Note: the PDK is modified. The flow below ran on ASAP7 with modified .lib files, in which the cells' delays, pin capacitances and power were randomly rescaled. The results are therefore not those of the original ASAP7. The other PDK files (.lef, .gds, wire RC) are unchanged.

[src/rtl/miter_step_pkg.sv]
// Shared definitions for the miter step controller: FSM state encoding and
// the default width of the cycle counter, depth and fail_cycle.
package miter_step_pkg;

  localparam int unsigned MITER_STEP_CW = 32;

  typedef enum logic [1:0] {
    IDLE = 2'd0,
    INIT = 2'd1,
    RUN  = 2'd2,
    DONE = 2'd3
  } miter_step_state_e;

endpackage

[src/rtl/miter_fail_capture.sv]
// First-fail latch: records the cycle index of the first sampled fail and
// ignores later ones until cleared.
import miter_step_pkg::*;

module miter_fail_capture #(
  parameter int unsigned CW = MITER_STEP_CW
) (
  input  logic          clock,
  input  logic          reset_n,
  input  logic          clear,
  input  logic          sample,
  input  logic          fail,
  input  logic [CW-1:0] cycle,
  output logic          seen,
  output logic [CW-1:0] fail_cycle
);

  // Clear has priority so an aborted or restarted run never inherits a fail.
  always_ff @(posedge clock or negedge reset_n) begin
    if (!reset_n) begin
      seen       <= 1'b0;
      fail_cycle <= '0;
    end else if (clear) begin
      seen       <= 1'b0;
      fail_cycle <= '0;
    end else if (sample && fail && !seen) begin
      seen       <= 1'b1;
      fail_cycle <= cycle;
    end
  end

endmodule

[src/rtl/miter_step_ctrl.sv]
// Bounded equivalence-check sequencer: one INIT pulse, then depth miter steps,
// then a held pass/fail result with the first failing cycle.
// Optional build macro: MITER_STEP_STOP_ON_FAIL_EN ends the run at the first
// sampled fail instead of completing all depth steps.
import miter_step_pkg::*;

module miter_step_ctrl #(
  parameter int unsigned CW = MITER_STEP_CW
) (
  input  logic          clock,
  input  logic          reset_n,
  input  logic          start,
  input  logic          abort,
  input  logic [CW-1:0] depth,
  input  logic          fail,
  output logic          init_en,
  output logic          step_en,
  output logic [CW-1:0] cycle,
  output logic          busy,
  output logic          done,
  output logic          pass,
  output logic [CW-1:0] fail_cycle
);

  miter_step_state_e state, state_next;

  logic [CW-1:0] depth_q;
  logic [CW-1:0] depth_m1;
  logic          accept;
  logic          last_step;
  logic          seen;
  logic          in_run;

  assign in_run    = (state == RUN);
  assign accept    = start && !abort && ((state == IDLE) || (state == DONE));
  assign depth_m1  = depth_q - {{(CW-1){1'b0}}, 1'b1};
  assign last_step = (cycle == depth_m1);

  // State register.
  always_ff @(posedge clock or negedge reset_n) begin
    if (!reset_n) state <= IDLE;
    else          state <= state_next;
  end

  // Next-state logic; abort overrides everything, including start.
  always_comb begin
    state_next = state;
    if (abort) begin
      state_next = IDLE;
    end else begin
      case (state)
        IDLE, DONE: if (start) state_next = INIT;
        INIT:       state_next = (depth_q == '0) ? DONE : RUN;
        RUN: begin
`ifdef MITER_STEP_STOP_ON_FAIL_EN
          if (fail || last_step) state_next = DONE;
`else
          if (last_step) state_next = DONE;
`endif
        end
        default:    state_next = IDLE;
      endcase
    end
  end

  // Output decode; pass is only meaningful together with done.
  always_comb begin
    init_en = 1'b0;
    step_en = 1'b0;
    busy    = 1'b0;
    done    = 1'b0;
    pass    = 1'b0;
    case (state)
      INIT: begin
        init_en = 1'b1;
        busy    = 1'b1;
      end
      RUN: begin
        step_en = 1'b1;
        busy    = 1'b1;
      end
      DONE: begin
        done = 1'b1;
        pass = !seen;
      end
      default: ;
    endcase
  end

  // Depth latch: captured only on an accepted start, dropped on abort.
  always_ff @(posedge clock or negedge reset_n) begin
    if (!reset_n)    depth_q <= '0;
    else if (abort)  depth_q <= '0;
    else if (accept) depth_q <= depth;
  end

  // Step counter: advances only while the FSM stays in RUN, so it holds the
  // final (or stopping) step index through DONE and can never wrap.
  always_ff @(posedge clock or negedge reset_n) begin
    if (!reset_n)                           cycle <= '0;
    else if (abort || accept)               cycle <= '0;
    else if (in_run && state_next == RUN)   cycle <= cycle + {{(CW-1){1'b0}}, 1'b1};
  end

  miter_fail_capture #(.CW(CW)) u_fail_capture (
    .clock      (clock),
    .reset_n    (reset_n),
    .clear      (abort || accept),
    .sample     (in_run),
    .fail       (fail),
    .cycle      (cycle),
    .seen       (seen),
    .fail_cycle (fail_cycle)
  );

endmodule

[config.mk]
export PLATFORM = asap7
export DESIGN_NAME = miter_step_ctrl
export DESIGN_NICKNAME = d
export VERILOG_FILES = /design/src/rtl/miter_step_pkg.sv /design/src/rtl/miter_fail_capture.sv /design/src/rtl/miter_step_ctrl.sv
export SDC_FILE = /design/constraint.sdc
export NUM_CORES = 1
export LEC_CHECK = 0
export BUFFER_PORTS_ARGS = -buffer_cell BUFx4_ASAP7_75t_R
export CAP_MARGIN = 20
export CORE_AREA = 1 1 13.4 16.1
export CORNER = WC
export DETAILED_ROUTE_END_ITERATION = 10
export DIE_AREA = 0 0 14.4 17.1
export GPL_ROUTABILITY_DRIVEN = 0
export PLACE_DENSITY = 0.77
export SLEW_MARGIN = 0
export SYNTH_ARGS = -nofsm -noshare
export SYNTH_HDL_FRONTEND = slang
export SYNTH_SLANG_ARGS = --single-unit
export WC_NLDM_LIB_FILES = /design/modified/asap7sc7p5t_AO_RVT_SS_nldm_211120.lib /design/modified/asap7sc7p5t_INVBUF_RVT_SS_nldm_220122.lib /design/modified/asap7sc7p5t_OA_RVT_SS_nldm_211120.lib /design/modified/asap7sc7p5t_SIMPLE_RVT_SS_nldm_211120.lib /design/modified/asap7sc7p5t_SEQ_RVT_SS_nldm_220123.lib
[constraint.sdc]
# times in ps, capacitances in fF
create_clock -name clock -period 1116 [get_ports clock]
set_input_delay 55.8 -clock clock [delete_from_list [all_inputs] [get_ports clock]]
set_output_delay 55.8 -clock clock [all_outputs]
set_load 5 [all_outputs]
[asap7_excerpts/config.mk]
# Excerpt of asap7/config.mk
# The design's config.mk overrides what is set with ?=.
export DONT_USE_CELLS          = *x1p*_ASAP7* *xp*_ASAP7*
export DONT_USE_CELLS          += SDF* ICG*
export IO_PLACER_H             ?= M4
export IO_PLACER_V             ?= M5
export PLACE_DENSITY ?= 0.60
export MIN_ROUTING_LAYER       ?= M2
export MIN_CLK_ROUTING_LAYER   ?= M4
export MAX_ROUTING_LAYER       ?= M7
[asap7_excerpts/tech.lef]
# Excerpt of asap7/lef/asap7_tech_1x_201209.lef
LAYER M2
  TYPE ROUTING ;
  DIRECTION HORIZONTAL ;
  WIDTH 0.018 ;
  PITCH 0.045 0.036 ;
END M2
LAYER M3
  TYPE ROUTING ;
  DIRECTION VERTICAL ;
  PITCH 0.036 ;
  WIDTH 0.018 ;
END M3
LAYER M4
  TYPE ROUTING ;
  DIRECTION HORIZONTAL ;
  PITCH 0.048 ;
  WIDTH 0.024 ;
END M4
LAYER M5
  TYPE ROUTING ;
  DIRECTION VERTICAL ;
  PITCH 0.048 ;
  WIDTH 0.024 ;
END M5
LAYER M6
  TYPE ROUTING ;
  DIRECTION HORIZONTAL ;
  PITCH 0.064 ;
  WIDTH 0.032 ;
END M6
LAYER M7
  TYPE ROUTING ;
  DIRECTION VERTICAL ;
  PITCH 0.064 ;
  WIDTH 0.032 ;
  TYPE ROUTING ;
  DIRECTION VERTICAL ;
END M7
# Excerpt of asap7/lef/asap7sc7p5t_28_R_1x_220121a.lef
SITE asap7sc7p5t
  CLASS CORE ;
  SIZE 0.054 BY 0.270 ;
END asap7sc7p5t
[asap7_excerpts/setRC.tcl]
# Excerpt of asap7/setRC.tcl
# Resistance in kohm and capacitance in fF, per um of wire. Final timing uses extracted values instead.
set_layer_rc -layer M2 -resistance 4.62311E-02 -capacitance 1.84542E-01
set_layer_rc -layer M3 -resistance 3.63251E-02 -capacitance 1.53955E-01
set_layer_rc -layer M4 -resistance 2.03083E-02 -capacitance 1.89434E-01
set_layer_rc -layer M5 -resistance 1.93005E-02 -capacitance 1.71593E-01
set_layer_rc -layer M6 -resistance 1.18619E-02 -capacitance 1.76146E-01
set_layer_rc -layer M7 -resistance 1.25311E-02 -capacitance 1.47030E-01
set_wire_rc -signal -resistance 3.23151E-02 -capacitance 1.73323E-01
set_wire_rc -clock -resistance 5.13971E-02 -capacitance 1.44549E-01
[asap7_excerpts/modified/cells.lib]
/* modified .lib (not the original values) */
/* Excerpt of the modified library that the flow read. It holds, for a selection of cell families,
   the type with the most instances after synthesis (run 1). Some cells of the worst setup path
   after synthesis (run 1) are included. Delay tables are given for some arcs of that path, cut to
   the rows and columns near its slews and loads. The other tables are samples, cut to their first
   index points. All files have the units and conditions of the first. Everything else is left out.
   */
/* /design/modified/asap7sc7p5t_AO_RVT_SS_nldm_211120.lib (modified) */
library (asap7sc7p5t_AO_RVT_SS_nldm_211120) {
  delay_model : table_lookup;
  capacitive_load_unit (1,ff);
  leakage_power_unit : "1pW";
  time_unit : "1ps";
  voltage_unit : "1V";
  nom_voltage : 0.63;
  lu_table_template (delay_template_7x7_x1) {
    variable_1 : input_net_transition;
    variable_2 : total_output_net_capacitance;
  }
  cell (AO21x1_ASAP7_75t_R) {
    area : 0.08748;
    leakage_power () {
      value : 1005.21;
    }
    pin (Y) {
      direction : output;
      function : "(A1 * A2) + (B)";
    }
    pin (A1) {
      direction : input;
      capacitance : 0.576247;
    }
    pin (A2) {
      direction : input;
      capacitance : 0.591642;
    }
    pin (B) {
      direction : input;
      capacitance : 0.592638;
    }
  }
  cell (AO31x2_ASAP7_75t_R) {
    area : 0.23328;
    pin (Y) {
      direction : output;
      function : "(A1 * A2 * A3) + (B)";
      timing () {
        related_pin : "A3";
        timing_sense : positive_unate;
        timing_type : combinational;
        cell_rise (delay_template_7x7_x1) {
          index_1 ("10, 20, 40");
          index_2 ("1.44, 2.88, 5.76");
          values ( \
            "41.1108, 48.5809, 61.6096", \
            "43.8468, 51.2838, 64.3282", \
            "48.5548, 56.0451, 69.0574" \
          );
        }
      }
    }
    pin (A1) {
      direction : input;
      capacitance : 1.14783;
    }
    pin (A2) {
      direction : input;
      capacitance : 1.06648;
    }
    pin (A3) {
      direction : input;
      capacitance : 1.05603;
    }
    pin (B) {
      direction : input;
      capacitance : 0.962326;
    }
  }
}
/* /design/modified/asap7sc7p5t_INVBUF_RVT_SS_nldm_220122.lib (modified) */
library (asap7sc7p5t_INVBUF_RVT_SS_nldm_211120) {
  lu_table_template (delay_template_7x7_x1) {
    variable_1 : input_net_transition;
    variable_2 : total_output_net_capacitance;
  }
  power_lut_template (power_template_7x7_x1) {
    variable_1 : input_transition_time;
    variable_2 : total_output_net_capacitance;
  }
  cell (BUFx2_ASAP7_75t_R) {
    area : 0.0729;
    leakage_power () {
      value : 1829.32;
    }
    pin (Y) {
      direction : output;
      function : "A";
      internal_power () {
        related_pin : "A";
        rise_power (power_template_7x7_x1) {
          index_1 ("5, 10");
          index_2 ("1.44, 2.88");
          values ( \
            "0.143781, 0.15033", \
            "0.141793, 0.148122" \
          );
        }
      }
    }
    pin (A) {
      direction : input;
      capacitance : 0.69897;
    }
  }
  cell (BUFx3_ASAP7_75t_R) {
    area : 0.08748;
    pin (Y) {
      direction : output;
      function : "A";
      timing () {
        related_pin : "A";
        timing_sense : positive_unate;
        timing_type : combinational;
        cell_fall (delay_template_7x7_x1) {
          index_1 ("20, 40");
          index_2 ("5.76, 11.52, 23.04");
          values ( \
            "36, 45.2006, 62.639", \
            "42.3924, 51.5893, 68.9035" \
          );
        }
      }
    }
    pin (A) {
      direction : input;
      capacitance : 0.811036;
    }
  }
  cell (INVx1_ASAP7_75t_R) {
    area : 0.04374;
    leakage_power () {
      value : 572.798;
    }
    pin (Y) {
      direction : output;
      function : "!A";
      timing () {
        related_pin : "A";
        timing_sense : negative_unate;
        timing_type : combinational;
        cell_rise (delay_template_7x7_x1) {
          index_1 ("5, 10");
          index_2 ("0.72, 1.44, 2.88");
          values ( \
            "9.83667, 14.4771, 23.6399", \
            "11.5884, 16.2608, 25.4342" \
          );
        }
      }
    }
    pin (A) {
      direction : input;
      capacitance : 0.64243;
    }
  }
}
/* /design/modified/asap7sc7p5t_OA_RVT_SS_nldm_211120.lib (modified) */
library (asap7sc7p5t_OA_RVT_SS_nldm_211120) {
  lu_table_template (delay_template_7x7_x1) {
    variable_1 : input_net_transition;
    variable_2 : total_output_net_capacitance;
  }
  power_lut_template (power_template_7x7_x1) {
    variable_1 : input_transition_time;
    variable_2 : total_output_net_capacitance;
  }
  cell (OA211x2_ASAP7_75t_R) {
    area : 0.11664;
    leakage_power () {
      value : 1683.54;
    }
    pin (Y) {
      direction : output;
      function : "(A1 * B * C) + (A2 * B * C)";
      timing () {
        related_pin : "A1";
        timing_sense : positive_unate;
        timing_type : combinational;
        cell_rise (delay_template_7x7_x1) {
          index_1 ("5, 10");
          index_2 ("1.44, 2.88");
          values ( \
            "31.7805, 37.2611", \
            "32.946, 38.4131" \
          );
        }
      }
      internal_power () {
        related_pin : "C";
        when : "(!A1 * A2 * B)";
        rise_power (power_template_7x7_x1) {
          index_1 ("5, 10, 20");
          index_2 ("1.44, 2.88, 5.76");
          values ( \
            "0.200444, 0.205696, 0.213165", \
            "0.199501, 0.204769, 0.212307", \
            "0.197841, 0.203528, 0.21096" \
          );
        }
      }
    }
    pin (A1) {
      direction : input;
      capacitance : 0.425367;
    }
    pin (A2) {
      direction : input;
      capacitance : 0.452519;
    }
    pin (B) {
      direction : input;
      capacitance : 0.343045;
    }
    pin (C) {
      direction : input;
      capacitance : 0.352647;
    }
  }
}
/* /design/modified/asap7sc7p5t_SIMPLE_RVT_SS_nldm_211120.lib (modified) */
library (asap7sc7p5t_SIMPLE_RVT_SS_nldm_211120) {
  lu_table_template (delay_template_7x7_x1) {
    variable_1 : input_net_transition;
    variable_2 : total_output_net_capacitance;
  }
  cell (AND3x1_ASAP7_75t_R) {
    area : 0.08748;
    leakage_power () {
      value : 1432.41;
    }
    pin (Y) {
      direction : output;
      function : "(A * B * C)";
      timing () {
        related_pin : "B";
        timing_sense : positive_unate;
        timing_type : combinational;
        cell_rise (delay_template_7x7_x1) {
          index_1 ("20, 40");
          index_2 ("0.72, 1.44, 2.88");
          values ( \
            "38.8559, 44.9655, 55.6306", \
            "43.7624, 49.8389, 60.487" \
          );
        }
      }
    }
    pin (A) {
      direction : input;
      capacitance : 0.609021;
    }
    pin (B) {
      direction : input;
      capacitance : 0.567358;
    }
    pin (C) {
      direction : input;
      capacitance : 0.566481;
    }
  }
  cell (NAND2x1_ASAP7_75t_R) {
    area : 0.08748;
    leakage_power () {
      value : 509.95;
    }
    pin (Y) {
      direction : output;
      function : "(!A) + (!B)";
      timing () {
        related_pin : "A";
        timing_sense : negative_unate;
        timing_type : combinational;
        cell_rise (delay_template_7x7_x1) {
          index_1 ("5, 10");
          index_2 ("0.72, 1.44");
          values ( \
            "11.775, 15.5087", \
            "13.0684, 16.8342" \
          );
        }
      }
    }
    pin (A) {
      direction : input;
      capacitance : 1.09138;
    }
    pin (B) {
      direction : input;
      capacitance : 1.09084;
    }
  }
  cell (NOR2x1_ASAP7_75t_R) {
    area : 0.08748;
    leakage_power () {
      value : 689.79;
    }
    pin (Y) {
      direction : output;
      function : "(!A * !B)";
      timing () {
        related_pin : "B";
        timing_sense : negative_unate;
        timing_type : combinational;
        cell_rise (delay_template_7x7_x1) {
          index_1 ("10, 20, 40");
          index_2 ("0.72, 1.44");
          values ( \
            "13.6306, 18.4448", \
            "16.6789, 21.4596", \
            "20.6981, 27.1305" \
          );
        }
      }
    }
    pin (A) {
      direction : input;
      capacitance : 1.14705;
    }
    pin (B) {
      direction : input;
      capacitance : 1.1659;
    }
  }
  cell (OR3x1_ASAP7_75t_R) {
    area : 0.08748;
    leakage_power () {
      value : 648.94;
    }
    pin (Y) {
      direction : output;
      function : "(A) + (B) + (C)";
    }
    pin (A) {
      direction : input;
      capacitance : 0.774342;
    }
    pin (B) {
      direction : input;
      capacitance : 0.720373;
    }
    pin (C) {
      direction : input;
      capacitance : 0.721108;
    }
  }
  cell (OR4x1_ASAP7_75t_R) {
    area : 0.10206;
    pin (Y) {
      direction : output;
      function : "(A) + (B) + (C) + (D)";
      timing () {
        related_pin : "B";
        timing_sense : positive_unate;
        timing_type : combinational;
        cell_fall (delay_template_7x7_x1) {
          index_1 ("20, 40");
          index_2 ("1.44, 2.88, 5.76");
          values ( \
            "58.8161, 68.2994, 84.0135", \
            "62.5649, 72.0709, 87.806" \
          );
        }
      }
    }
    pin (A) {
      direction : input;
      capacitance : 0.781123;
    }
    pin (B) {
      direction : input;
      capacitance : 0.718931;
    }
    pin (C) {
      direction : input;
      capacitance : 0.713253;
    }
    pin (D) {
      direction : input;
      capacitance : 0.740174;
    }
  }
  cell (TIEHIx1_ASAP7_75t_R) {
    area : 0.04374;
    leakage_power () {
      value : 1.04952;
    }
    pin (H) {
      direction : output;
      function : "1";
    }
  }
  cell (XNOR2x2_ASAP7_75t_R) {
    area : 0.16038;
    leakage_power () {
      value : 2427.17;
    }
    pin (Y) {
      direction : output;
      function : "(A * B) + (!A * !B)";
      timing () {
        related_pin : "A";
        timing_sense : positive_unate;
        timing_type : combinational;
        when : "B";
        cell_rise (delay_template_7x7_x1) {
          index_1 ("5, 10, 20");
          index_2 ("1.44, 2.88");
          values ( \
            "28.3588, 33.5924", \
            "29.5357, 34.7712", \
            "31.8553, 37.0812" \
          );
        }
      }
    }
    pin (A) {
      direction : input;
      capacitance : 0.911213;
    }
    pin (B) {
      direction : input;
      capacitance : 0.867379;
    }
  }
}
/* /design/modified/asap7sc7p5t_SEQ_RVT_SS_nldm_220123.lib (modified) */
library (asap7sc7p5t_SEQ_RVT_SS_nldm_220123) {
  lu_table_template (delay_template_7x7) {
    variable_1 : input_net_transition;
    variable_2 : total_output_net_capacitance;
  }
  power_lut_template (passive_power_template_7x1) {
    variable_1 : input_transition_time;
  }
  cell (DFFASRHQNx1_ASAP7_75t_R) {
    area : 0.37908;
    leakage_power () {
      value : 2803.07;
    }
    pin (QN) {
      direction : output;
      function : "IQN";
      timing () {
        related_pin : "CLK";
        timing_sense : non_unate;
        timing_type : rising_edge;
        cell_fall (delay_template_7x7) {
          index_1 ("5, 10");
          index_2 ("2.88, 5.76, 11.52");
          values ( \
            "86.232, 103.289, 130.401", \
            "87.7725, 104.817, 131.96" \
          );
        }
      }
    }
    pin (CLK) {
      direction : input;
      capacitance : 0.590216;
      internal_power () {
        when : "(!D * !RESETN * !SETN * !QN)";
        rise_power (passive_power_template_7x1) {
          index_1 ("5, 10");
          values ( \
            "0.212268, 0.210696" \
          );
        }
      }
    }
    pin (D) {
      direction : input;
      capacitance : 0.717823;
    }
    pin (RESETN) {
      direction : input;
      capacitance : 0.957474;
    }
    pin (SETN) {
      direction : input;
      capacitance : 1.39592;
    }
    ff (IQN,IQNN) {
      clear : "!SETN";
      clocked_on : "CLK";
      next_state : "!D";
      preset : "!RESETN";
    }
  }
}
(results with the modified .lib)
# [Use of the excerpt's cells after synthesis (run 1)]
[synth_cells_by_type] cell_type="BUFx2" count=102 area_um2=7.436
[synth_cells_by_type] cell_type="DFFASRHQNx1" count=99 area_um2=37.529
[synth_cells_by_type] cell_type="INVx1" count=87 area_um2=3.805
[synth_cells_by_type] cell_type="OA211x2" count=83 area_um2=9.681
[synth_cells_by_type] cell_type="AO21x1" count=56 area_um2=4.899
[synth_cells_by_type] cell_type="NAND2x1" count=44 area_um2=3.849
[synth_cells_by_type] cell_type="XNOR2x2" count=35 area_um2=5.613
[synth_cells_by_type] cell_type="AND3x1" count=30 area_um2=2.624
[synth_cells_by_type] cell_type="OR3x1" count=27 area_um2=2.362
[synth_cells_by_type] cell_type="OR4x1" count=22 area_um2=2.245
[synth_cells_by_type] cell_type="NOR2x1" count=21 area_um2=1.837
[synth_cells_by_type] cell_type="AO31x2" count=5 area_um2=1.166
[synth_cells_by_type] cell_type="BUFx3" count=4 area_um2=0.350
[synth_cells_by_type] cell_type="TIEHIx1" count=1 area_um2=0.044
[synth_cells_by_type] cell_type="other types (27)" count=142 area_um2=17.773
[synth_cells_by_type] cell_type="total" count=758 area_um2=101.214

# [Cell delays on the worst setup path before layout (run 1)]
# No wires, ideal clock.
[synth_launch] kind="register -> register" launch_clock_arrival_ps=0.0
[synth_arcs] cell_type="DFFASRHQNx1" pins="CLK -> QN" edge_in_out="rise -> fall" in_slew_ps=0.0 load_cap_fF=4.56 arc_delay_ps=94.7 out_arrival_ps=94.7
[synth_arcs] cell_type="OR4x1" pins="A -> Y" edge_in_out="fall -> fall" in_slew_ps=62.9 load_cap_fF=0.70 arc_delay_ps=59.0 out_arrival_ps=153.7
[synth_arcs] cell_type="BUFx2" pins="A -> Y" edge_in_out="fall -> fall" in_slew_ps=21.6 load_cap_fF=6.87 arc_delay_ps=44.9 out_arrival_ps=198.6
[synth_arcs] cell_type="OR5x1" pins="D -> Y" edge_in_out="fall -> fall" in_slew_ps=37.6 load_cap_fF=0.81 arc_delay_ps=71.8 out_arrival_ps=270.5
[synth_arcs] cell_type="BUFx3" pins="A -> Y" edge_in_out="fall -> fall" in_slew_ps=26.0 load_cap_fF=6.63 arc_delay_ps=39.3 out_arrival_ps=309.8
[synth_arcs] cell_type="OR4x1" pins="B -> Y" edge_in_out="fall -> fall" in_slew_ps=27.0 load_cap_fF=5.30 arc_delay_ps=82.8 out_arrival_ps=392.6
[synth_arcs] cell_type="OR3x1" pins="B -> Y" edge_in_out="fall -> fall" in_slew_ps=62.9 load_cap_fF=5.17 arc_delay_ps=76.6 out_arrival_ps=469.2
[synth_arcs] cell_type="OR4x1" pins="D -> Y" edge_in_out="fall -> fall" in_slew_ps=58.2 load_cap_fF=1.83 arc_delay_ps=70.0 out_arrival_ps=539.2
[synth_arcs] cell_type="NOR2x1" pins="B -> Y" edge_in_out="fall -> rise" in_slew_ps=32.5 load_cap_fF=1.06 arc_delay_ps=21.9 out_arrival_ps=561.1
[synth_arcs] cell_type="AO31x2" pins="A3 -> Y" edge_in_out="rise -> rise" in_slew_ps=27.9 load_cap_fF=0.57 arc_delay_ps=41.2 out_arrival_ps=602.3
[synth_arcs] cell_type="AND3x1" pins="B -> Y" edge_in_out="rise -> rise" in_slew_ps=24.3 load_cap_fF=0.72 arc_delay_ps=39.9 out_arrival_ps=642.2
[synth_path_end] t_arrival_ps=642.2 required_time_ps=1085.8 setup_slack_ps=443.6

(results with the modified .lib)
==> results of run 1 <==
flip-flops by register name (all words and copies together), names as in the netlist:
| name | flops |
|---|---|
| cycle | 32 |
| depth_q | 32 |
| u_fail_capture.fail_cycle | 32 |
| state | 2 |
| u_fail_capture.seen | 1 |
where the power goes:
group | internal [mW] | switching, mW
registers | 0.0527 | 0.00566
logic | 0.0270 | 0.0288
clock network | 0.0147 | 0.0380
total | 0.0944 | 0.0725
Yosys cell counts (all sizes together):
cell type | n | share of area, %
AND2 | 16 | 1.4
AND3 | 32 | 2.9
AND4 | 21 | 2.1
AND5 | 14 | 1.8
AO21 | 56 | 4.8
AO211 | 1 | 0.23
AO22 | 2 | 0.26
AO221 | 3 | 0.43
AO222 | 1 | 0.17
AO31 | 5 | 1.2
AO32 | 8 | 0.92
AO33 | 1 | 0.14
AOI21 | 5 | 0.58
AOI211 | 3 | 0.52
AOI221 | 2 | 0.40
BUF | 109 | 8.1
DFFASRHQN | 99 | 37
INV | 87 | 3.8
NAND2 | 44 | 3.8
NAND3 | 4 | 0.63
NOR2 | 21 | 1.8
NOR3 | 4 | 0.63
OA21 | 6 | 0.61
OA211 | 83 | 9.6
OA33 | 1 | 0.14
OAI21 | 5 | 0.58
OR2 | 8 | 0.69
OR3 | 27 | 2.3
OR4 | 23 | 2.3
OR5 | 9 | 1.0
TIEHI | 1 | 0.043
XNOR2 | 35 | 5.5
XOR2 | 22 | 3.5
area by class of cell:
| class | instances | area [µm²] | area share, % |
|---|---|---|---|
| Multi-Input combinational cell | 462 | 51.7 | 44.5 |
| Sequential cell | 99 | 37.5 | 32.3 |
| Timing Repair Buffer | 145 | 13.7 | 11.8 |
| Tie cell | 99 | 4.33 | 3.73 |
| Inverter | 87 | 3.81 | 3.28 |
| Tap cell | 110 | 3.21 | 2.76 |
| Clock buffer | 9 | 0.919 | 0.792 |
| Clock inverter | 7 | 0.904 | 0.779 |
metrics by stage:
| stage | instance area, µm² | instances | worst slack, ps | total power, mW |
|---|---|---|---|---|
| after floorplan | 106 | 856 | 444 | 0.108 |
| after global placement | 112 | 969 | 376 | 0.114 |
| after detailed placement | 112 | 969 | 367 | 0.114 |
| after CTS | 114 | 987 | 359 | 0.166 |
| after global routing | 116 | 1018 | 331 | 0.173 |
| final | 116 | 1018 | 349 | 0.168 |
logic make-up (layout without fill, tap and decap cells):
| group | count (synthesis) | in the layout | synth area share, % |
|---|---|---|---|
| AND/OR/NAND/NOR | 223 | 223 | 21.5 |
| buffers and inverters | 196 | 248 | 11.8 |
| AO/OA/AOI/OAI | 182 | 182 | 20.5 |
| flip-flops | 99 | 99 | 37.1 |
| XOR/XNOR | 57 | 57 | 9.03 |
| other | 1 | 99 | 0.0432 |
routing by layer:
metal | part of all wire [%] | global-route usage [%] | vias up
M1 | - | - | 2806
M2 | 37 | 25.1 | 4253
M3 | 50 | 20.8 | 589
M4 | 9.3 | 2.46 | 82
M5 | 3.6 | 3.58 | 0
M6 | 0 | 0 | 0
M7 | 0 | 0 | -
worst max-delay path by stage:
stage | end | depth (start not counted)
final | cycle[5]$_DFFE_PN0P_ | 9
after global routing | cycle[2]$_DFFE_PN0P_ | 9
after CTS | cycle[5]$_DFFE_PN0P_ | 8
after detailed placement | cycle[5]$_DFFE_PN0P_ | 8
after global placement | cycle[2]$_DFFE_PN0P_ | 8
after floorplan | cycle[31]$_DFFE_PN0P_ | 10
repair_timing:
item,in CTS,in global routing
setup endpoints to repair,0,0
hold endpoints to repair,6,31
hold buffers,2,31
==> results.yml, run 1 <==
timing:
  max_freq_ghz: 1.30
  period_needed_ps: 767
  setup_violations: 0
  holdWs_ps: 19.0
  fin_crit_sh_pct: 68.7
  fin_skew_ps: 10.3
  rsz0062_at_grt: "false"
  hold_viol_final: 0
  fin_setup_tns_ps: 0
  timing.final.max_slew_violations: 0
  relSlewSlack_pct: 12.8
  tightest_slew_ps: 279
cts:
  cts_tree: "done"
  worst_setup_hold_path_clk_slew_ps: 50
  max-clock-path-buffers: 2
  cts_buffers: 9
  cts-root-buf: "BUFx4"
  clk_latency_ps: 101
  post_cts_resized: 0
  cts_setup_buffers: 0
  htreeDepth: 3
  clock_sinks: 99
setup_path:
  crit_arrival_ps: 837
  regToRegStartpoint: "depth_q[1]$_DFFE_PN0P_"
  cpPeakStageDelay_ps: 113
  cp_common_cell: "AND4x1"
  setup.worst_path.start: "depth_q[1]$_DFFE_PN0P_"
  crit_path_max_fanout: 31
  startpoint_type: "flip-flop"
  setup.worst_path.class: "reg -> reg"
  timing.critical_path.buf_inv: 1
  crit_family: "simple AND/OR/NAND/NOR gates"
  worstPathCellList: "AND4x1, AND3x4, AND4x1, AO21x1, AND5x1, AND4x1, BUFx2, OR4x1, AO32x1"
  regToRegSetupSlack_ps: 349
  cp-end-kind: "flip-flop"
  cp_slowest_cell: "DFFASRHQNx1"
  required_ps: 1186
  worst-r2r-cell-count: 9
  worstReg2RegEnd: "cycle[5]$_DFFE_PN0P_"
floorplan:
  rows: 55
  die_area_um2: 246
  die_x_um: 14.4
  initial_core_util_pct: 55.1
  core_um2: 184
  die_h_um: 17.1
  ios: 106
cells_and_area:
  utilization_pct: 63.2
  nFillCells: 994
  drive_gt1_share_pct: 37.9
  insertedDiodeCount: 0
  area_delta_synth_final_pct: 14.7
  nets: 940
  mostFrequentLayoutCells: "BUFx4, DFFASRHQNx1, TIEHIx1"
  final_common_cell: "BUFx4"
pwr:
  leakagePower_nw: 1070
  peakVddDrop_uv: 673
  p_per_area_nw_per_um2: 1450
routing:
  vias_per_cell: 7.59
  drt-m2-wl_um: 795
  drt_iter0_drc: 318
  via_count: 7730
  m4_length_um: 202
  dr_wl_m3_um: 1090
  ant_nets: 0
  wl_per_cell_um: 2.13
  wl_um: 2170
  firstDrtPassIters: 3
  drcViolationCount: 0
worst_hold_path:
  min_path_type: "in -> async"
synth:
  synthCells: 758
  avgSynthCellArea_um2: 0.134
  yosysSeqAreaShare_pct: 37.1
  syn_area_um2: 101
  ys_warn_count: 1
  ys_types: 41
  synth-seq-cells: 99
grt:
  gr-usage-all-layers_pct: 10.6
  grt_pass1_wl_um: 3470
  grt_pass1_vias: 6946
  grt.overflow.total: 0
  grt_start_max_net_pins: 65
placement:
  portBuffers: 105
  dp_hpwl_um: 1620
flow_run:
  max-cap-violations: 0
outcome:
  outcome: "complete, no violations"
Power figures use the tool's default switching activity.
==> run 2: changes to the inputs <==
--- a/config.mk
+++ b/config.mk
@@ -7,12 +7,12 @@
 export LEC_CHECK = 0
 export BUFFER_PORTS_ARGS = -buffer_cell BUFx4_ASAP7_75t_R
 export CAP_MARGIN = 20
-export CORE_AREA = 1 1 13.4 16.1
+export CORE_AREA = 1 1 13.8 16.5
 export CORNER = WC
 export DETAILED_ROUTE_END_ITERATION = 10
-export DIE_AREA = 0 0 14.4 17.1
+export DIE_AREA = 0 0 14.8 17.5
 export GPL_ROUTABILITY_DRIVEN = 0
-export PLACE_DENSITY = 0.77
+export PLACE_DENSITY = 0.76
 export SLEW_MARGIN = 0
 export SYNTH_ARGS = -nofsm -noshare
 export SYNTH_HDL_FRONTEND = slang
==> constraint.sdc (replaced) <==
# times in ps, capacitances in fF
create_clock -name clock -period 690 [get_ports clock]
set_input_delay 34.5 -clock clock [delete_from_list [all_inputs] [get_ports clock]]
set_output_delay 34.5 -clock clock [all_outputs]
set_load 5 [all_outputs]
(results with the modified .lib)
==> run 2 against run 1 <==
Clock-buffer cell count is the same. Via count increased by 1.6%. Fmax increased by 14%. Utilization down 0.79 points. Cell area grew 5.5%. Die area up 5.2%. Hold slack lost 13 ps. Sequential share of layout area shrank 1.7 points. Critical path type unchanged. Critical endpoint is now cycle[0]$_DFFE_PN0P_.
==> results.yml, run 2 (synthesis gave the netlist of run 1 again) <==
cts:
  cts_buffers: 9
  cts-root-buf: "BUFx4"
  worst_setup_hold_path_clk_slew_ps: 54
  htreeDepth: 3
  cts_tree: "done"
  clock_sinks: 99
  max-clock-path-buffers: 2
  clk_latency_ps: 103
timing:
  max_freq_ghz: 1.49
  setup_violations: 0
  period_needed_ps: 670
  tightest_slew_ps: 280
  timing.final.max_slew_violations: 0
  hold_viol_final: 0
  fin_skew_ps: 10.9
  fin_ws_ps: 19.9
  relSlewSlack_pct: 12.4
  fin_setup_tns_ps: 0
  rsz0062_at_grt: "false"
  fin_crit_sh_pct: 97.1
cells_and_area:
  area_delta_synth_final_pct: 20.9
  nets: 1017
  utilization_pct: 62.4
  ff_latch_area_um2: 37.5
  reg.largest.list: "cycle: 32 flops, depth_q: 32 flops, u_fail_capture.fail_cycle: 32 flops"
  nFillCells: 1036
  final_common_cell: "BUFx4"
  multiInputGateArea_um2: 51.9
  drive_gt1_share_pct: 43.0
  insertedDiodeCount: 0
  mostFrequentLayoutCells: "BUFx4, BUFx2, DFFASRHQNx1, TIEHIx1, INVx1"
setup_path:
  regToRegSetupSlack_ps: 20
  cp_slowest_cell: "DFFASRHQNx1"
  worstPathCellList: "AND4x2, AND4x2, XNOR2x2, OR5x1, OR5x1, OR4x2, BUFx3, NAND2x1, AO22x1"
  crit_path_max_fanout: 6
  worstReg2RegEnd: "cycle[0]$_DFFE_PN0P_"
  critPathCapture: "cycle[0]$_DFFE_PN0P_"
  worst-r2r-cell-count: 9
  required_ps: 764
  crit_arrival_ps: 744
  crit_family: "simple AND/OR/NAND/NOR gates"
  setup.worst_path.class: "reg -> reg"
  startpoint_type: "flip-flop"
  cpPeakStageDelay_ps: 107
  timing.critical_path.buf_inv: 1
  cp-end-kind: "flip-flop"
  setup.worst_path.start: "depth_q[0]$_DFFE_PN0P_"
  regToRegStartpoint: "depth_q[0]$_DFFE_PN0P_"
  cp_num_cells: 9
floorplan:
  initial_core_util_pct: 51.6
  die_h_um: 17.5
  rows: 57
  die_x_um: 14.8
  ios: 106
  core_um2: 196
  die_area_um2: 259
routing:
  ant_nets: 0
  m4_length_um: 241
  drt-m2-wl_um: 797
  vias_per_cell: 7.14
  wl_per_cell_um: 2.02
  dr_wl_m3_um: 1120
  drt_iter0_drc: 247
  firstDrtPassIters: 4
  drcViolationCount: 0
  via_count: 7850
  wl_um: 2220
flow_run:
  max-cap-violations: 0
pwr:
  clkPwrFrac_pct: 31.8
  peakVddDrop_uv: 1090
  internal-power_mw: 0.160
  p_seq_share_pct: 31.9
  share_comb_of_total_power_pct: 36.4
  leakagePower_nw: 1160
  p_per_area_nw_per_um2: 2320
  sw_frac_of_total_pct: 43.2
  switchingPower_mw: 0.123
placement:
  post-place-ws_ps: -17.4
  portBuffers: 105
  dp_hpwl_um: 1620
grt:
  grt_pass1_vias: 6935
  grt_start_max_net_pins: 72
  gr-usage-all-layers_pct: 10.4
  grt_pass1_wl_um: 3460
  grt.overflow.total: 0
worst_hold_path:
  min_path_type: "in -> reg"
outcome:
  outcome: "complete, no violations"
-- run 2: cell types whose count changed in the layout (fill, tap and decap cells not counted), moves of 2 or more --
cell        delta
BUFx2         +72
AND4x1         -2
AND4x2         +2
BUFx3          +2
CKINVDCx10     +2
INVx6          +2
-- run 2: power by group through the flow --
stage               registers (mW)  logic (mW)  clock network [mW]
floorplan                   0.0950      0.0799                   0
global placement            0.0931      0.0954                   0
detailed placement          0.0932      0.0958                   0
CTS                         0.0905      0.0993              0.0905
global route                0.0909       0.108              0.0948
finish                      0.0904       0.103              0.0901
-- run 2: worst register-to-register path, stage delays in order, from the launching register on --
cell	delay (ps)
DFFASRHQNx1	107
AND4x2	84
AND4x2	70
XNOR2x2	51
OR5x1	64
OR5x1	68
OR4x2	73
BUFx3	41
NAND2x1	28
AO22x1	57
-- run 2: metrics by stage --
stage          total power, mW  area (µm²)  std cells  hold WS (ps)
6_report                 0.284         122       1099          6.03
5_1_grt                  0.293         122       1099          2.73
4_1_cts                  0.280         120       1063         0.172
3_5_place_dp             0.189         115       1011          92.6
3_3_place_gp             0.189         115       1011          88.9
2_1_floorplan            0.175         106        856          11.1
-- run 2: area by class of cell --
| class | count | share of cell area, % |
|---|---|---|
| Sequential cell | 99 | 30.7 |
| Tie cell | 99 | 3.54 |
| Inverter | 87 | 3.11 |
| Timing Repair Buffer | 221 | 15.8 |
| Tap cell | 114 | 2.72 |
| Multi-Input combinational cell | 463 | 42.4 |
| Clock inverter | 7 | 0.989 |
| Clock buffer | 9 | 0.751 |
-- run 2: repair_timing --
item	4_1_cts	5_1_grt
endpoints found under the hold margin	97	41
pin swaps	0	1
setup buffers	0	2
hold buffers	36	33
endpoints found under the setup margin	20	10
gates resized for setup	2	2
cloned	0	1
-- run 2: metal layers --
| layer | vias to the layer above | share of wire, % | track usage [%] |
|---|---|---|---|
| M2 | 4288 | 36 | 24.5 |
| M3 | 529 | 50 | 21.2 |
| M1 | 2962 | - | - |
| M7 | - | 0 | 0 |
| M4 | 71 | 11 | 2.22 |
| M5 | 0 | 2.9 | 2.88 |
| M6 | 0 | 0 | 0 |
-- run 2: worst min-delay path by stage --
stage	from	to	slack, ps	cells after the start
2_1_floorplan	reset_n	cycle[0]$_DFFE_PN0P_	11	0
3_3_place_gp	reset_n	u_fail_capture.fail_cycle[25]$_DFFE_PN0P_	89	1
3_5_place_dp	depth[8]	depth_q[8]$_DFFE_PN0P_	93	2
4_1_cts	reset_n	u_fail_capture.fail_cycle[6]$_DFFE_PN0P_	0.2	3
5_1_grt	fail	u_fail_capture.seen$_DFFE_PN0P_	3	3
6_report	fail	u_fail_capture.seen$_DFFE_PN0P_	6	3
==> run 3: changes to the inputs <==
--- a/config.mk
+++ b/config.mk
@@ -13,6 +13,7 @@
 export DIE_AREA = 0 0 14.8 17.5
 export GPL_ROUTABILITY_DRIVEN = 0
 export PLACE_DENSITY = 0.76
+export RECOVER_POWER = 100
 export SLEW_MARGIN = 0
 export SYNTH_ARGS = -nofsm -noshare
 export SYNTH_HDL_FRONTEND = slang
(results with the modified .lib)
==> run 3 against run 2 <==
The flow now finishes with violations (max-slew violations). Non-clock buffer count did not move. Die area unchanged. Cell count did not move. Sequential power is essentially flat. Register-to-register slack about the same. Total power about the same. Utilization barely moved. Critical endpoint is now cycle[16]$_DFFE_PN0P_. Largest cell class unchanged.
==> results.yml, run 3 (synthesis gave the netlist of run 1 again) <==
setup_path:
  startpoint_type: "flip-flop"
  cp-end-kind: "flip-flop"
  worstReg2RegEnd: "cycle[16]$_DFFE_PN0P_"
  regToRegSetupSlack_ps: 19
  regToRegStartpoint: "depth_q[0]$_DFFE_PN0P_"
  crit_path_max_fanout: 6
  setup.worst_path.class: "reg -> reg"
  worst-r2r-cell-count: 9
  crit_arrival_ps: 742
  required_ps: 761
pwr:
  share_comb_of_total_power_pct: 36.5
  p_per_area_nw_per_um2: 2320
  p_seq_share_pct: 31.9
  internal-power_mw: 0.160
  leakagePower_nw: 1160
  peakVddDrop_uv: 1090
  sw_frac_of_total_pct: 43.1
  switchingPower_mw: 0.122
  clkPwrFrac_pct: 31.7
timing:
  fin_skew_ps: 11.1
  max_freq_ghz: 1.49
  relSlewSlack_pct: -18.4
  fin_crit_sh_pct: 97.2
  timing.final.max_slew_violations: 112
  hold_viol_final: 0
  rsz0062_at_grt: "false"
  setup_violations: 0
  tightest_slew_ps: 379
  period_needed_ps: 671
worst_hold_path:
  hold_path_end: "u_fail_capture.seen$_DFFE_PN0P_"
  min_path_type: "in -> reg"
  worstHoldPathCells: 3
  worstHoldStart: "fail"
routing:
  drcViolationCount: 0
  drt_iter0_drc: 244
  ant_nets: 0
  m4_length_um: 229
  via_count: 7880
  vias_per_cell: 7.17
  drt-m2-wl_um: 805
  wl_um: 2220
  dr_wl_m3_um: 1120
  wl_per_cell_um: 2.02
  firstDrtPassIters: 4
floorplan:
  initial_core_util_pct: 51.6
  die_h_um: 17.5
  rows: 57
  die_x_um: 14.8
  ios: 106
  core_um2: 196
  die_area_um2: 259
cts:
  clk_latency_ps: 102
  worst_setup_hold_path_clk_slew_ps: 54
  clock_sinks: 99
  cts_buffers: 9
  cts-root-buf: "BUFx4"
  htreeDepth: 3
  cts_tree: "done"
  max-clock-path-buffers: 2
cells_and_area:
  final_common_cell: "BUFx4"
  area_delta_synth_final_pct: 20.8
  mostFrequentLayoutCells: "BUFx4, BUFx2, DFFASRHQNx1, TIEHIx1, INVx1"
  insertedDiodeCount: 0
  drive_gt1_share_pct: 43.0
  nets: 1017
  final_area_um2: 122
  layoutNonFillerInstCount: 1099
  reg.largest.list: "cycle: 32 flops, depth_q: 32 flops, u_fail_capture.fail_cycle: 32 flops"
grt:
  gr-usage-all-layers_pct: 10.4
  grt_start_max_net_pins: 72
  grt.overflow.total: 0
  grt_pass1_vias: 6935
  grt_pass1_wl_um: 3460
outcome:
  outcome: "complete, but fails checks"
  violations: "max-slew violations"
flow_run:
  max-cap-violations: 0
placement:
  portBuffers: 105
  dp_hpwl_um: 1620
  placed_cell_area_um2: 115
  placed_cells: 1011
[run 3: how the worst max path moves through the flow]
| stage | startpoint | end | slack, ps | depth (start not counted) |
|---|---|---|---|---|
| 2_1_floorplan | cycle[0]$_DFFE_PN0P_ | cycle[31]$_DFFE_PN0P_ | 18 | 10 |
| 5_1_grt | depth_q[0]$_DFFE_PN0P_ | cycle[16]$_DFFE_PN0P_ | 3 | 9 |
| 3_3_place_gp | depth_q[0]$_DFFE_PN0P_ | cycle[5]$_DFFE_PN0P_ | -9 | 8 |
| 3_5_place_dp | depth_q[0]$_DFFE_PN0P_ | cycle[5]$_DFFE_PN0P_ | -17 | 8 |
| 4_1_cts | depth_q[0]$_DFFE_PN0P_ | cycle[22]$_DFFE_PN0P_ | 3 | 8 |
| 6_report | depth_q[0]$_DFFE_PN0P_ | cycle[16]$_DFFE_PN0P_ | 19 | 9 |
[run 3: what timing repair did]
action | CTS | global route
gates cloned | 0 | 1
hold buffers | 36 | 33
gates resized for setup | 2 | 2
hold endpoints to repair | 97 | 41
setup buffers | 0 | 2
pin swaps | 0 | 1
setup endpoints to repair | 20 | 10
[run 3: stage by stage]
step           TNS [ps]  hold slack, ps  setup WS, ps  power, mW  util [%]
4_1_cts               0           0.172          3.48      0.280      61.0
3_3_place_gp      -38.7            88.9         -8.90      0.189      58.5
6_report              0            6.14          19.4      0.284      62.4
5_1_grt               0            2.73          2.93      0.294      62.4
2_1_floorplan         0            11.1          17.6      0.175         -
3_5_place_dp      -97.6            92.6         -17.4      0.189      58.5
[run 3: final cells by class]
cell class	count	area, µm²
repair buffers	221	19.3
fillers	1039	73.8
well taps	114	3.32
clock buffers	9	0.919
multi-input cells	463	51.9
inverters	87	3.81
clock inverters	7	1.21
flip-flops and latches	99	37.5
tie cells	99	4.33
[run 3: per-layer routing]
metal	vias to the layer above	part of all wire (%)	global-route usage, %
M2	4324	36	24.5
M4	68	10	2.22
M1	2962	-	-
M7	-	0.045	0
M5	2	2.9	2.88
M3	522	50	21.2
M6	2	0	0
[run 3: power groups by stage]
stage	logic (mW)	clock network [mW]	registers, mW
after global placement	0.0954	0	0.0931
after detailed placement	0.0958	0	0.0932
after floorplan	0.0799	0	0.0950
after global routing	0.108	0.0948	0.0910
after CTS	0.0993	0.0905	0.0905
final	0.104	0.0900	0.0905
[run 3: worst max-delay path, cell delays in order (launching register included)]
cell	delay, ps
DFFASRHQNx1	108
AND4x2	84
AND4x2	70
XNOR2x2	51
OR5x1	64
OR5x1	68
OR4x2	73
BUFx3	40
NAND2x1	27
AO32x1	54
